File: src/rtl/imem_loader_pkg.sv
// Shared processor package: IMem geometry constants and the loader state encoding.
// The RX_CSUM state exists only when LOADER_CHECKSUM_EN is defined.
package imem_loader_pkg;

    localparam int IMEM_ADDR_W = 12;
    localparam int INSTR_W     = 16;

    typedef enum logic [2:0] {
        IDLE    = 3'd0,
        RX_HI   = 3'd1,
        RX_LO   = 3'd2,
        WRITE   = 3'd3,
`ifdef LOADER_CHECKSUM_EN
        RX_CSUM = 3'd4,
`endif
        DONE    = 3'd5
    } loader_state_t;

endpackage

File: src/rtl/imem_loader_if.sv
// Byte-stream input, IMem write port and status lines of the instruction-memory loader.
// The slave modport is the loader; the master modport is the byte source / system side.
interface imem_loader_if
    import imem_loader_pkg::*;
#(
    parameter int ADDR_W = IMEM_ADDR_W,
    parameter int DATA_W = INSTR_W
);
    logic              start;
    logic [ADDR_W-1:0] word_count;
    logic              byte_valid;
    logic [7:0]        byte_data;
    logic              byte_ready;
    logic              mem_we;
    logic [ADDR_W-1:0] mem_addr;
    logic [DATA_W-1:0] mem_wdata;
    logic              cpu_hold;
    logic              busy;
    logic              done;
    logic              error;

    modport slave (
        input  start, word_count, byte_valid, byte_data,
        output byte_ready, mem_we, mem_addr, mem_wdata, cpu_hold, busy, done, error
    );

    modport master (
        output start, word_count, byte_valid, byte_data,
        input  byte_ready, mem_we, mem_addr, mem_wdata, cpu_hold, busy, done, error
    );
endinterface

File: src/rtl/imem_loader.sv
// Loads 16-bit instruction words (high byte first) from a byte stream into IMem from address 0,
// holding the CPU in reset meanwhile. Optional trailing checksum byte: define LOADER_CHECKSUM_EN.
module imem_loader
    import imem_loader_pkg::*;
#(
    parameter int ADDR_W = IMEM_ADDR_W,
    parameter int DATA_W = INSTR_W
) (
    input  logic         clk,
    input  logic         rst,
    imem_loader_if.slave bus
);

    loader_state_t     state_q, state_d;
    logic [ADDR_W-1:0] addr_q, addr_d;
    logic [ADDR_W:0]   remaining_q, remaining_d;
    logic [DATA_W-1:0] wdata_q, wdata_d;
    logic              rx_state;
    logic              xfer;
`ifdef LOADER_CHECKSUM_EN
    logic [7:0]        sum_q, sum_d;
    logic              error_q, error_d;
`endif

    always_ff @(posedge clk or negedge rst) begin
        if (!rst) begin
            state_q     <= IDLE;
            addr_q      <= '0;
            remaining_q <= '0;
            wdata_q     <= '0;
`ifdef LOADER_CHECKSUM_EN
            sum_q       <= '0;
            error_q     <= 1'b0;
`endif
        end else begin
            state_q     <= state_d;
            addr_q      <= addr_d;
            remaining_q <= remaining_d;
            wdata_q     <= wdata_d;
`ifdef LOADER_CHECKSUM_EN
            sum_q       <= sum_d;
            error_q     <= error_d;
`endif
        end
    end

    always_comb begin
        state_d     = state_q;
        addr_d      = addr_q;
        remaining_d = remaining_q;
        wdata_d     = wdata_q;
`ifdef LOADER_CHECKSUM_EN
        sum_d       = sum_q;
        error_d     = error_q;
        rx_state    = (state_q == RX_HI) || (state_q == RX_LO) || (state_q == RX_CSUM);
`else
        rx_state    = (state_q == RX_HI) || (state_q == RX_LO);
`endif
        xfer        = rx_state && bus.byte_valid;

        case (state_q)
            IDLE, DONE: begin
                if (bus.start) begin
                    // A zero count means a full-depth load, hence the extra counter bit.
                    remaining_d = (bus.word_count == '0) ? {1'b1, {ADDR_W{1'b0}}}
                                                         : {1'b0, bus.word_count};
                    addr_d      = '0;
`ifdef LOADER_CHECKSUM_EN
                    sum_d       = '0;
                    error_d     = 1'b0;
`endif
                    state_d     = RX_HI;
                end
            end
            RX_HI: begin
                if (xfer) begin
                    wdata_d[DATA_W-1 -: 8] = bus.byte_data;
`ifdef LOADER_CHECKSUM_EN
                    sum_d = sum_q + bus.byte_data;
`endif
                    state_d = RX_LO;
                end
            end
            RX_LO: begin
                if (xfer) begin
                    wdata_d[7:0] = bus.byte_data;
`ifdef LOADER_CHECKSUM_EN
                    sum_d = sum_q + bus.byte_data;
`endif
                    state_d = WRITE;
                end
            end
            WRITE: begin
                addr_d      = addr_q + ADDR_W'(1);
                remaining_d = remaining_q - (ADDR_W + 1)'(1);
                if (remaining_q == (ADDR_W + 1)'(1)) begin
`ifdef LOADER_CHECKSUM_EN
                    state_d = RX_CSUM;
`else
                    state_d = DONE;
`endif
                end else begin
                    state_d = RX_HI;
                end
            end
`ifdef LOADER_CHECKSUM_EN
            RX_CSUM: begin
                if (xfer) begin
                    error_d = ((sum_q + bus.byte_data) != 8'h00);
                    state_d = DONE;
                end
            end
`endif
            default: state_d = IDLE;
        endcase
    end

    // Every output is a register or a decode of state_q; inputs never reach outputs directly.
    assign bus.byte_ready = rx_state;
    assign bus.mem_we     = (state_q == WRITE);
    assign bus.mem_addr   = addr_q;
    assign bus.mem_wdata  = wdata_q;
    assign bus.busy       = (state_q != IDLE) && (state_q != DONE);
    assign bus.cpu_hold   = (state_q != IDLE) && (state_q != DONE);
    assign bus.done       = (state_q == DONE);
`ifdef LOADER_CHECKSUM_EN
    assign bus.error      = error_q;
`else
    assign bus.error      = 1'b0;
`endif

endmodule

File: src/flat_wrapper.sv
// flat-port wrapper written by rule: the top's interface ports become plain ports
module imem_loader_flat import imem_loader_pkg::*;
#(
    parameter int ADDR_W = IMEM_ADDR_W,
    parameter int DATA_W = INSTR_W
)
  (clk, rst, bus_start, bus_word_count, bus_byte_valid, bus_byte_data, bus_byte_ready, bus_mem_we, bus_mem_addr, bus_mem_wdata, bus_cpu_hold, bus_busy, bus_done, bus_error);
  imem_loader_if #(.ADDR_W(ADDR_W), .DATA_W(DATA_W)) bus_i ();
  input  logic clk;
  input  logic rst;
  input wire logic [$bits(bus_i.start)-1:0] bus_start;
  input wire logic [$bits(bus_i.word_count)-1:0] bus_word_count;
  input wire logic [$bits(bus_i.byte_valid)-1:0] bus_byte_valid;
  input wire logic [$bits(bus_i.byte_data)-1:0] bus_byte_data;
  output wire logic [$bits(bus_i.byte_ready)-1:0] bus_byte_ready;
  output wire logic [$bits(bus_i.mem_we)-1:0] bus_mem_we;
  output wire logic [$bits(bus_i.mem_addr)-1:0] bus_mem_addr;
  output wire logic [$bits(bus_i.mem_wdata)-1:0] bus_mem_wdata;
  output wire logic [$bits(bus_i.cpu_hold)-1:0] bus_cpu_hold;
  output wire logic [$bits(bus_i.busy)-1:0] bus_busy;
  output wire logic [$bits(bus_i.done)-1:0] bus_done;
  output wire logic [$bits(bus_i.error)-1:0] bus_error;
  assign bus_i.start = bus_start;
  assign bus_i.word_count = bus_word_count;
  assign bus_i.byte_valid = bus_byte_valid;
  assign bus_i.byte_data = bus_byte_data;
  assign bus_byte_ready = bus_i.byte_ready;
  assign bus_mem_we = bus_i.mem_we;
  assign bus_mem_addr = bus_i.mem_addr;
  assign bus_mem_wdata = bus_i.mem_wdata;
  assign bus_cpu_hold = bus_i.cpu_hold;
  assign bus_busy = bus_i.busy;
  assign bus_done = bus_i.done;
  assign bus_error = bus_i.error;
  imem_loader #(.ADDR_W(ADDR_W), .DATA_W(DATA_W)) u_core (.clk(clk), .rst(rst), .bus(bus_i));
endmodule
File: config.mk
export PLATFORM = ihp-sg13g2
export DESIGN_NAME = imem_loader_flat
export DESIGN_NICKNAME = d
export VERILOG_FILES = /design/src/rtl/imem_loader_pkg.sv /design/src/rtl/imem_loader_if.sv /design/src/rtl/imem_loader.sv /design/src/flat_wrapper.sv
export SDC_FILE = /design/constraint.sdc
export NUM_CORES = 1
export LEC_CHECK = 0
export BUFFER_PORTS_ARGS = -buffer_cell sg13g2_buf_1
export CORE_UTILIZATION = 30
export DETAILED_ROUTE_END_ITERATION = 8
export PLACE_DENSITY_LB_ADDON = 0.08
export SETUP_SLACK_MARGIN = 0.5
export SYNTH_ARGS = -nofsm -noshare
export SYNTH_HDL_FRONTEND = slang
export SYNTH_SLANG_ARGS = --single-unit
File: constraint.sdc
create_clock -name clk -period 3.07 [get_ports clk]
set_input_delay 0.4605 -clock clk [delete_from_list [all_inputs] [get_ports clk]]
set_output_delay 0.4605 -clock clk [all_outputs]
set_load 0.02 [all_outputs]
**Yosys cells after proc, flatten, opt, wreduce, memory -nomap -nowiden**

Cells that the tools add are included.
W data, S select, Z words.

- Input bits: 24
- Flip-flop bits (word level): 44
- Output and inout port bits: 34
- Word-level logic and storage cells: 38

- Equal/unequal tests: 9
- Mux-type cells: 10
- Add/subtract/negate cells: 2
- Reduce and logical (&&, ||, !) cells: 12

Operators with widths:

| kind | number |
|---|---|
| $mux W13 | 2 |
| $pmux W13 S2 | 1 |
| $pmux W12 S2 | 1 |
| $eq A13 B1 Y1 const B | 1 |
| $sub A13 B1 Y13 const B | 1 |
| $add A12 B1 Y12 const B | 1 |
| $logic_not A12 Y1 | 1 |
| $mux W12 | 1 |
| $mux W3 | 4 |
| $pmux W3 S4 | 1 |
| $eq A3 B2 Y1 const B | 2 |
| $reduce_and A2 Y1 | 3 |
| $ne A2 B1 Y1 const B | 2 |
| $eq A3 B1 Y1 const B | 1 |
| $eq A3 B3 Y1 const B | 1 |
| $logic_not A3 Y1 | 1 |
| $ne A3 B3 Y1 const B | 1 |
| $reduce_and A3 Y1 | 1 |
| $reduce_bool A3 Y1 | 1 |
| $logic_and A1 B1 Y1 | 2 |
| $ne A2 B2 Y1 const B | 1 |
| $reduce_bool A2 Y1 | 1 |
| $reduce_or A2 Y1 | 1 |
| $logic_or A1 B1 Y1 | 1 |

**Depth between registers and ports, before layout**

Gate-level depths: netlist of run 1.

- Depth in word-level cells: 5
- Mapped depth: 7

**Worst setup path after synthesis of run 1**

Ideal clock, no wire load.

- Path type: flip-flop to output port
- Start: register u_core.state_q[0]
- End: output port bus_cpu_hold
- Setup slack: 1877 ps
- Arrival time: 732 ps
- Buffers on the path: 2
- Stages on the path, launching flop included: 5
- Cell sequence: dfrbpq_1 buf_16 xnor2_1 nand2_1 buf_1

- Longest elaborated chain between the ends: 2
- Elaborated cells on any way between the ends: 3
- Classes of those cells: eq/ne: 1; reduce/logical: 2

Ends and longest elaborated chain:

| element | RTL line | RTL |
|---|---|---|
| from (decl) | imem_loader.sv:14 | `loader_state_t state_q, state_d;` |
| from (signal assigned) | imem_loader.sv:36 | `state_q <= state_d;` |
| $ne A3 B3 Y1 / $reduce_bool A3 Y1 (equally long branches) | - |  |
| $logic_and A1 B1 Y1 * | - |  |
| to (decl) | flat_wrapper.sv:19 | `output wire logic [$bits(bus_i.cpu_hold)-1:0] bus_cpu_hold;` |

Mark *: on every way between the ends. The rest lies on a longest branch, timed or not.

**Worst setup path after layout of run 1**

- Start: register u_core.state_q[0]
- End: output port bus_mem_we

- Longest elaborated chain between the ends: 1

Ends and longest elaborated chain:

| element | RTL line | RTL |
|---|---|---|
| $eq A3 B2 Y1 | imem_loader.sv:120 | `assign bus.mem_we = (state_q == WRITE);` |
| to (decl) | flat_wrapper.sv:16 | `output wire logic [$bits(bus_i.mem_we)-1:0] bus_mem_we;` |

Every way passes these cells.

==> results of run 1 <==
[power by group]
| part | switching, mW | internal, mW |
|---|---|---|
| registers | 0.118 | 1.06 |
| logic | 0.392 | 0.252 |
| clock network | 0.133 | 0.112 |
| total | 0.644 | 1.42 |
[sequential cells by signal (all words and copies together) (netlist names)]
| register | flops |
|---|---|
| u_core.state_q | 3 |
| u_core.bus.mem_addr | 12 |
| u_core.remaining_q | 13 |
| u_core.bus.mem_wdata | 16 |
[path summary, 6_finish.rpt]
check                                           end  slack [ps]                startpoint
setup / recovery                         bus_mem_we        1450         u_core.state_q[0]
hold reg to reg            u_core.bus.mem_wdata[12]         320  u_core.bus.mem_wdata[12]
max in group asynchronous   u_core.bus.mem_wdata[7]        1870                       rst
hold / removal             u_core.bus.mem_wdata[12]         320  u_core.bus.mem_wdata[12]
setup reg to reg             u_core.bus.mem_addr[9]        1540         u_core.state_q[0]
min in group asynchronous     u_core.remaining_q[7]         460                       rst
[cells in the final DEF (no fill, tap or decap), drive strengths merged, types with 2 or more instances in the layout]
cell type | synthesis | layout
inv | 13 | 17
nor3 | 7 | 7
or3 | 2 | 2
buf | 14 | 84
nand4 | 4 | 4
a221oi | 3 | 3
nand3b | 4 | 4
o21ai | 29 | 29
xor2 | 2 | 2
nor2b | 4 | 4
xnor2 | 2 | 2
a21o | 8 | 8
and4 | 3 | 3
nand3 | 13 | 13
and2 | 4 | 4
a21oi | 19 | 19
nor4 | 11 | 11
mux2 | 18 | 18
nand2 | 13 | 13
a22oi | 4 | 4
dfrbpq | 44 | 44
nor2 | 14 | 14
nand2b | 5 | 5
[layer usage]
metal,GRT usage,up-vias
Metal3,0.0897,18
Metal4,0,0
Metal1,-,1052
Metal5,0,-
Metal2,0.128,920
[through the flow]
step           setup slack [ps]  cell area (sq um)  power (mW)
2_1_floorplan              1880               4340        1.67
3_3_place_gp               1480               4650        1.85
3_5_place_dp               1470               4650        1.84
4_1_cts                    1430               4810        2.09
5_1_grt                    1310               4810        2.20
6_report                   1450               4810        2.07
[cell type report]
class                      count  area [sq um]
clock inverter                 4          21.8
tie                            1          7.26
clock buffer                   9           131
inverter                      13          72.6
timing repair buffer          75           544
multi-input combinational    171          1870
sequential                    44          2160
fill                         926          9260
[logic make-up after synthesis]
| group | count (synthesis) | share of synthesized area |
|---|---|---|
| simple gates | 86 | 0.198 |
| compound gates | 63 | 0.145 |
| flops | 44 | 0.496 |
| buf+inv | 27 | 0.0702 |
| mux | 18 | 0.0752 |
| xor+xnor | 4 | 0.0134 |
| other cells | 1 | 0.00167 |
[critical path, delay by kind of cell (launching register included)]
family,cells,cell delay [ps]
AND/OR/NAND/NOR,1,220
buffers and inverters,3,480
flip-flops,1,230
==> flow_summary_export.csv, run 1 <==
group,metric,value,unit
status,status,"finished, final reports clean",
hold_path,holdPathStages,1,
sta,relSlewSlack,0.831,
critical_path,cp_data_arrival_time,1160,ps
floorplan,core-area,0.0141,sq mm
power,peakVddDrop,2.97,mV
clock_network,cts_inserted_buffers,9,
synth,yosys.area.top_type,"dfrbpq_1",
route,drt-metal2-wl,4.55,mm
floorplan,n_tap_cell,0,
clock_network,cts_resized,0,
synth,yosys-top-cells-count,"dfrbpq_1, o21ai_1, a21oi_1, mux2_1, nor2_1",
critical_path,worstPathRequired,2610,ps
placed_design,place.gp.congestion,0.478,
hold_path,holdCritPathClass,"reg -> reg",
global_route,grt_max_degree,9,
route,wl_metal4,85,um
floorplan,fp.dieH,155,um
placed_design,numPortBuffers,56,
synth,synth_seq_area_share,0.496,
synth,synth.area.top_cells,"dfrbpq_1, mux2_1, o21ai_1",
floorplan,die_x,155,um
route,avgRoutedWirePerCell,28.2,um
synth,yosys_warnings,1,
layout,area_growth,10.7,%
sta,rsz0062_at_grt,"false",
route,drc_errors,0,
route,highest_layer,"Metal4",
route,drtIter0Drc,106,
clock_network,post-cts-setup-buffers,0,
sta,slew_violations,0,
clock_network,insertion_delay,230,ps
sta,finalHoldViolations,0,
sta,hold_ws,316,ps
layout,finalNonFillerCells,317,
clock_network,clock-sinks,44,
floorplan,start_util,0.309,
power,power-per-cell-area,430,mW/mm^2
critical_path,crit_path_end_kind,"output port",
critical_path,worst-setup-path-type,"reg -> out",
clock_network,cts_tree,"done",
route,vias_per_cell,6.28,
global_route,grt_pass1_wl,14.3,mm
synth,yosysMostFrequentCell,"dfrbpq_1",
synth,syn-num-nets,267,
critical_path,worst-path-max-fanout,7,
critical_path,cp_cell_sequence,"buf_1, nand3b_1, inv_2, buf_1",
critical_path,r2r_cells,7,
synth,syn_area,0.00434,sq mm
synth,synth_top_area_frac,0.496,
route,routed_wl,8.94,mm
global_route,grt_antenna_before_repair,0,
global_route,grt_overflow,0,
route,route.metal3.wl,4.30,mm
placed_design,dp.cells,304,
sta,tightest_slew,424,ps
route,num_vias,1990,
sta,finalCritPeriodShare,0.527,
critical_path,start_kind,"flop",
clock_network,hold_buffers,0,
global_route,first_global_vias,2156,
critical_path,max_stage_delay,230,ps
floorplan,rows,31,
clock_network,clock_tree.buffer_depth,2,
power,leakagePower,594,nW
critical_path,cp_slowest_cell,"dfrbpq_1",
layout,fin_nets,339,
synth,synth_ff_type,"dfrbpq_1",
clock_network,htree_num_levels,3,
floorplan,die_area,0.0241,sq mm
route,ant_nets,0,
sta,tns,0,ps
synth,synth.distinct_cells,36,
layout,antenna_cells,0,
floorplan,pin_count,58,
sta,fmax,618,MHz
sta,min_period,1620,ps
layout,final_util,0.342,
sta,setup_viol,0,
layout,drive_gt1_frac,0.0599,
synth,synthCells,243,
route,drtPass1Iterations,4,
placed_design,hpwl,6.95,mm
critical_path,cp_common_cell,"buf_1",
synth,syn_area_per_cell,17.9,sq um
clock_network,clk_pin_slew,50,ps
flow_run,maxCapViolations,0,
global_route,grtUsageTotal,0.0534,
clock_network,clock-root-buffer,"buf_4",
synth,ys_seq_elements,44,
sta,finalClockSkew,6.38,ps
sta,drv_fanout,0,
(Power assumes the default switching activity.)
==> inputs of run 2 (changes only) <==
--- a/config.mk
+++ b/config.mk
@@ -5,6 +5,7 @@
 export SDC_FILE = /design/constraint.sdc
 export NUM_CORES = 1
 export LEC_CHECK = 0
+export ABC_AREA = 1
 export BUFFER_PORTS_ARGS = -buffer_cell sg13g2_buf_1
 export CORE_UTILIZATION = 30
 export DETAILED_ROUTE_END_ITERATION = 8
==> constraint.sdc (replaced) <==
create_clock -name clk -period 1.3 [get_ports clk]
set_input_delay 0.195 -clock clk [delete_from_list [all_inputs] [get_ports clk]]
set_output_delay 0.195 -clock clk [all_outputs]
set_load 0.02 [all_outputs]
==> run 2 against run 1 <==
Against the previous run:
- clock power increased to 2.6 times the previous value
- sequential power increased by 140%
- largest cell class unchanged
- die area fell by 5.1%
- synthesized area down 6.5%
- routed wire length grew 7.3%
- utilization rose by 10 points
- total power grew to 3.0 times the previous value
- clock skew is essentially flat
- cell count grew 30%
- non-clock buffer count increased by 61
- sequential share of layout area decreased by 7.5 points
- via count up 13%
==> flow_summary_export.csv, run 2 <==
group,metric,value,unit
route,route.metal3.wl,4.06,mm
placed_design,preCtsSetupSlack,119,ps
floorplan,n_tap_cell,0,
placed_design,hpwl,6.78,mm
sta,finalHoldViolations,0,
synth,yosys.area.top_type,"dfrbpq_1",
route,drtPass1Iterations,4,
critical_path,cp_common_cell,"buf_1",
power,peakVddDrop,9.16,mV
critical_path,worstPathRequired,1390,ps
placed_design,place.gp.congestion,0.492,
sta,finalCritPeriodShare,0.864,
sta,slew_violations,0,
power,combPwrFrac,0.450,
flow_run,maxCapViolations,0,
sta,worst_slack,177,ps
layout,final_cell_mix,"buf_1, o21ai_1, nand2_1, inv_1, buf_2",
critical_path,critPathTopFamily,"buffers and inverters",
hold_path,holdCritPathClass,"in -> reg",
sta,tightest_slew,240,ps
critical_path,critPathBufInv,5,
hold_path,holdPathStages,3,
layout,final_common_cell,"buf_1",
sta,fmax,891,MHz
synth,syn-num-nets,295,
clock_network,clock_tree.buffer_depth,2,
critical_path,start_kind,"flop",
floorplan,core-area,0.0131,sq mm
clock_network,insertion_delay,230,ps
global_route,grt_antenna_before_repair,0,
layout,area_growth,44.1,%
global_route,grt_overflow,0,
critical_path,cp_slowest_cell,"dfrbpq_2",
route,drc_errors,0,
clock_network,clock-root-buffer,"buf_4",
critical_path,cp.depth,8,
clock_network,cts_tree,"done",
critical_path,cp_cell_sequence,"nor4_2, buf_1, buf_1, buf_1, buf_1, buf_2, nand4_1, o21ai_1",
sta,min_period,1120,ps
synth,synth_seq_area_share,0.531,
synth,synth_ff_type,"dfrbpq_1",
clock_network,clk_pin_slew,50,ps
layout,drive_gt1_frac,0.328,
floorplan,rows,30,
sta,finalClockSkew,6.34,ps
sta,drv_fanout,0,
route,wl_metal4,219,um
power,clock_power_share,0.102,
synth,ys_seq_elements,44,
global_route,grtUsageTotal,0.0572,
placed_design,numPortBuffers,56,
global_route,first_global_vias,2322,
critical_path,r2r_cells,8,
floorplan,die_x,151,um
route,routed_wl,9.60,mm
power,power-per-cell-area,1070,mW/mm^2
synth,syn_area_per_cell,15.0,sq um
power,swShare,0.313,
synth,syn_area,0.00406,sq mm
power,finalPower,6.26,mW
critical_path,cp_data_arrival_time,1220,ps
layout,antenna_cells,0,
clock_network,htree_num_levels,3,
clock_network,cts_inserted_buffers,9,
clock_network,clock-sinks,44,
layout,largest_reg_flops,16,
status,status,"finished, final reports clean",
route,num_vias,2246,
power,leakagePower,489,nW
layout,finalNonFillerCells,412,
global_route,grt_pass1_wl,14.7,mm
critical_path,max_stage_delay,210,ps
power,internal_power,4.30,mW
route,vias_per_cell,5.45,
floorplan,fp.dieH,151,um
route,avgRoutedWirePerCell,23.3,um
critical_path,crit_path_end_kind,"flop",
route,drt-metal2-wl,5.32,mm
global_route,grt_max_degree,9,
power,power_frac_seq,0.449,
floorplan,die_area,0.0229,sq mm
layout,fin_nets,431,
sta,relSlewSlack,0.904,
sta,rsz0062_at_grt,"true",
synth,yosysMostFrequentCell,"nand2_1",
synth,yosys-top-cells-count,"nand2_1, o21ai_1, dfrbpq_1",
synth,synth.distinct_cells,25,
layout,final_util,0.446,
power,p_sw,1.96,mW
sta,setup_viol,0,
synth,synthCells,271,
critical_path,worst-path-max-fanout,3,
synth,synth_top_area_frac,0.531,
synth,yosys_warnings,1,
route,drtIter0Drc,115,
critical_path,worst-setup-path-type,"reg -> reg",
sta,tns,0,ps
synth,synth.area.top_cells,"dfrbpq_1, o21ai_1, nand2_1",
floorplan,pin_count,58,
placed_design,dp.cells,339,
route,ant_nets,0,
floorplan,start_util,0.309,
run 2: power by group through the flow:
stage | Clock [mW] | Sequential (mW) | Combinational (mW)
after global routing | 0.719 | 2.86 | 3.06
after detailed placement | 0 | 2.83 | 1.69
final | 0.635 | 2.81 | 2.81
after floorplan | 0 | 2.94 | 1.15
after CTS | 0.659 | 2.80 | 2.34
after global placement | 0 | 2.83 | 1.69
run 2: final cells by class:
| cell class | count | area, sq um |
|---|---|---|
| multi-input combinational | 178 | 1720 |
| sequential | 44 | 2180 |
| clock buffer | 12 | 152 |
| tie | 1 | 7.26 |
| clock inverter | 4 | 21.8 |
| fill | 828 | 7270 |
| inverter | 37 | 236 |
| timing repair buffer | 136 | 1530 |
run 2: what timing repair did:
action,4_1_cts,5_1_grt
setup buffers,42,15
setup endpoints to repair,52,72
resized for setup,67,55
pin swaps,15,16
hold buffers,0,0
run 2: logic make-up after synthesis:
logic type / Yosys count / synth area share
multiplexers: 1 / 0.00447
AO/OA/AOI/OAI: 63 / 0.144
XOR/XNOR: 1 / 0.00358
AND/OR/NAND/NOR: 113 / 0.235
other: 1 / 0.00179
buffers and inverters: 48 / 0.0800
flip-flops: 44 / 0.531
run 2: final timing paths:
path / to / from / slack (ps)
min in group asynchronous: u_core.bus.mem_wdata[13] / rst / 290
worst min-delay path: u_core.bus.mem_wdata[14] / bus_byte_data[6] / 150
worst max register to register: u_core.state_q[2] / u_core.remaining_q[5] / 180
max in group asynchronous: u_core.remaining_q[12] / rst / 700
worst min register to register: u_core.bus.mem_wdata[15] / u_core.bus.mem_wdata[15] / 290
worst max-delay path: u_core.state_q[2] / u_core.remaining_q[5] / 180
run 2: through the flow:
step	hold slack, ps	area [sq um]
floorplan	263	4220
global placement	277	4640
detailed placement	284	4640
CTS	134	5440
global route	131	5850
finish	146	5850
run 2: per-layer routing:
metal | track usage | part of all wire | vias to the layer above
Metal3 | 0.0875 | 0.42 | 39
Metal1 | - | - | 1202
Metal2 | 0.149 | 0.55 | 1003
Metal4 | 0 | 0.023 | 2
Metal5 | 0 | 0.00021 | -
run 2: worst min-delay path, delay by kind of cell:
| family | cells | cell delay [ps] |
|---|---|---|
| compound gates | 1 | 50 |
| buf+inv | 2 | 90 |
==> inputs of run 3 (changes only) <==
--- a/config.mk
+++ b/config.mk
@@ -7,6 +7,8 @@
 export LEC_CHECK = 0
 export ABC_AREA = 1
 export BUFFER_PORTS_ARGS = -buffer_cell sg13g2_buf_1
+export CELL_PAD_IN_SITES_DETAIL_PLACEMENT = 1
+export CELL_PAD_IN_SITES_GLOBAL_PLACEMENT = 1
 export CORE_UTILIZATION = 30
 export DETAILED_ROUTE_END_ITERATION = 8
 export PLACE_DENSITY_LB_ADDON = 0.08
==> constraint.sdc (replaced) <==
create_clock -name clk -period 1.3 [get_ports clk]
set_input_delay 0.13 -clock clk [delete_from_list [all_inputs] [get_ports clk]]
set_output_delay 0.13 -clock clk [all_outputs]
set_load 0.02 [all_outputs]
==> run 3 against run 2 <==
Against the previous run:
- register-to-register slack lost 20 ps
- total power down 1.6%
- combinational power is 3% lower
- sequential cell count did not move
- fmax shrank 1.9%
- count of clock-buffer cells in the layout stayed put
- first-iteration DRC count increased by 20%
- clock power fell by 1%
- setup slack worse by 22 ps
==> flow_summary_export.csv, run 3 (synthesis results as in run 2) <==
group,metric,value,unit
sta,finalClockSkew,6.45,ps
route,drtIter0Drc,138,
layout,drive_gt1_frac,0.241,
route,drt-metal2-wl,5.71,mm
power,swShare,0.317,
power,leakagePower,448,nW
layout,fin_nets,442,
route,drtPass1Iterations,4,
sta,tns,0,ps
layout,area_growth,43.5,%
sta,min_period,1140,ps
route,drc_errors,0,
critical_path,crit_end,"u_core.bus.mem_addr[11]",
layout,n_fill_cell,963,
clock_network,clk_pin_slew,50,ps
critical_path,crit_path_end_kind,"flop",
sta,finalCritPeriodShare,0.881,
critical_path,regToRegStartpoint,"u_core.bus.mem_addr[1]",
global_route,first_global_vias,2391,
clock_network,cts_tree,"done",
route,route.metal3.wl,4.20,mm
power,internal_power,4.21,mW
layout,antenna_cells,0,
placed_design,numPortBuffers,56,
sta,rsz0062_at_grt,"true",
power,peakVddDrop,10.1,mV
sta,tightest_slew,241,ps
critical_path,cp_data_arrival_time,1260,ps
sta,setup_viol,0,
critical_path,worst-path-max-fanout,4,
power,power-per-cell-area,1060,mW/mm^2
placed_design,hpwl,7.06,mm
placed_design,place.gp.congestion,0.477,
sta,relSlewSlack,0.904,
floorplan,rows,30,
floorplan,fp.dieH,151,um
floorplan,die_area,0.0229,sq mm
layout,final_common_cell,"buf_1",
layout,largest_reg_flops,16,
clock_network,cts_inserted_buffers,9,
clock_network,htree_num_levels,3,
flow_run,maxCapViolations,0,
layout,final_cell_mix,"buf_1, o21ai_1, nand2_1, dfrbpq_1, inv_1",
global_route,grt_overflow,0,
critical_path,r2r-end,"u_core.bus.mem_addr[11]",
floorplan,n_tap_cell,0,
floorplan,pin_count,58,
floorplan,core-area,0.0131,sq mm
hold_path,hold_path.startpoint,"bus_byte_data[3]",
global_route,grt_pass1_wl,15.4,mm
route,vias_per_cell,5.42,
status,status,"finished, final reports clean",
critical_path,worstPathRequired,1420,ps
power,clock_power_share,0.102,
global_route,grtUsageTotal,0.0582,
sta,drv_fanout,0,
critical_path,worst-setup-path-type,"reg -> reg",
clock_network,clock-sinks,44,
global_route,grt_max_degree,9,
sta,finalHoldViolations,0,
clock_network,insertion_delay,240,ps
power,power_frac_seq,0.456,
sta,slew_violations,0,
critical_path,crit_start,"u_core.bus.mem_addr[1]",
power,p_sw,1.95,mW
clock_network,clock-root-buffer,"buf_4",
critical_path,rrSetupSlack,160,ps
route,num_vias,2294,
layout,final_util,0.444,
route,ant_nets,0,
clock_network,clock_tree.buffer_depth,2,
placed_design,dp.cells,343,
floorplan,start_util,0.309,
route,wl_metal4,145,um
critical_path,start_kind,"flop",
route,avgRoutedWirePerCell,23.8,um
hold_path,holdCritPathClass,"in -> reg",
sta,fmax,874,MHz
global_route,grt_antenna_before_repair,0,
critical_path,r2r_cells,7,
route,routed_wl,10.1,mm
floorplan,die_x,151,um
layout,finalNonFillerCells,423,
power,combPwrFrac,0.442,
-- run 3: cell count changes in the layout (fill, tap and decap cells not counted), moves of 2 or more --
cell / previous run / this run
buf_1: 75 / 112
buf_16: 0 / 3
buf_8: 28 / 17
buf_2: 32 / 15
nand2_2: 21 / 18
dfrbpq_2: 16 / 9
nand2_1: 35 / 38
dfrbpq_1: 28 / 35
inv_4: 2 / 4
-- run 3: layout make-up --
| cell class | instances | area (sq um) | share of cell area |
|---|---|---|---|
| Sequential cell | 44 | 2170 | 0.373 |
| Multi-Input combinational cell | 178 | 1720 | 0.295 |
| Timing Repair Buffer | 147 | 1510 | 0.259 |
| Inverter | 37 | 245 | 0.0421 |
| Clock buffer | 12 | 152 | 0.0262 |
| Clock inverter | 4 | 21.8 | 0.00374 |
| Tie cell | 1 | 7.26 | 0.00125 |
-- run 3: worst min-delay path by stage --
| stage | endpoint | slack, ps | cells past startpoint |
|---|---|---|---|
| after floorplan | u_core.bus.mem_addr[10] | 230 | 0 |
| after global placement | u_core.bus.mem_wdata[10] | 280 | 2 |
| after detailed placement | u_core.bus.mem_wdata[10] | 280 | 2 |
| after CTS | u_core.bus.mem_wdata[3] | 70 | 3 |
| after global routing | u_core.bus.mem_wdata[12] | 70 | 3 |
| final | u_core.bus.mem_wdata[3] | 80 | 3 |
-- run 3: timing repair --
item                       CTS  global route
hold buffers                 0             0
setup endpoints to repair   47            51
resized for setup           22            68
pin swaps                   14            18
setup buffers               31            33
-- run 3: metrics by stage --
step           worst slack (ps)  hold WS [ps]  instance area, sq um  total power [mW]
2_1_floorplan               246           227                  4220              4.10
3_3_place_gp               81.4           277                  4660              4.56
3_5_place_dp               70.9           280                  4660              4.56
4_1_cts                     155          70.1                  5120              5.35
5_1_grt                    89.3          67.4                  5820              6.56
6_report                    155          84.3                  5820              6.16
-- run 3: power by group through the flow --
stage          Clock, mW  Combinational (mW)  Sequential [mW]
3_5_place_dp           0                1.73             2.82
4_1_cts            0.658                1.90             2.80
2_1_floorplan          0                1.16             2.94
6_report           0.628                2.73             2.81
5_1_grt            0.715                2.99             2.86
3_3_place_gp           0                1.74             2.82
-- run 3: critical path: stages, from the launching register on --
cell and delay [ps]:
dfrbpq_2 210, nand3_1 100, buf_1 100, nor3_2 90, nand4_1 180, nor3_2 150, nand4_1 150, nand2_1 50
-- run 3: per-layer routing --
metal,part of all wire,up-vias,global-route usage
Metal5,0,-,0
Metal4,0.014,0,0
Metal3,0.42,20,0.0920
Metal2,0.57,1045,0.147
Metal1,-,1229,-
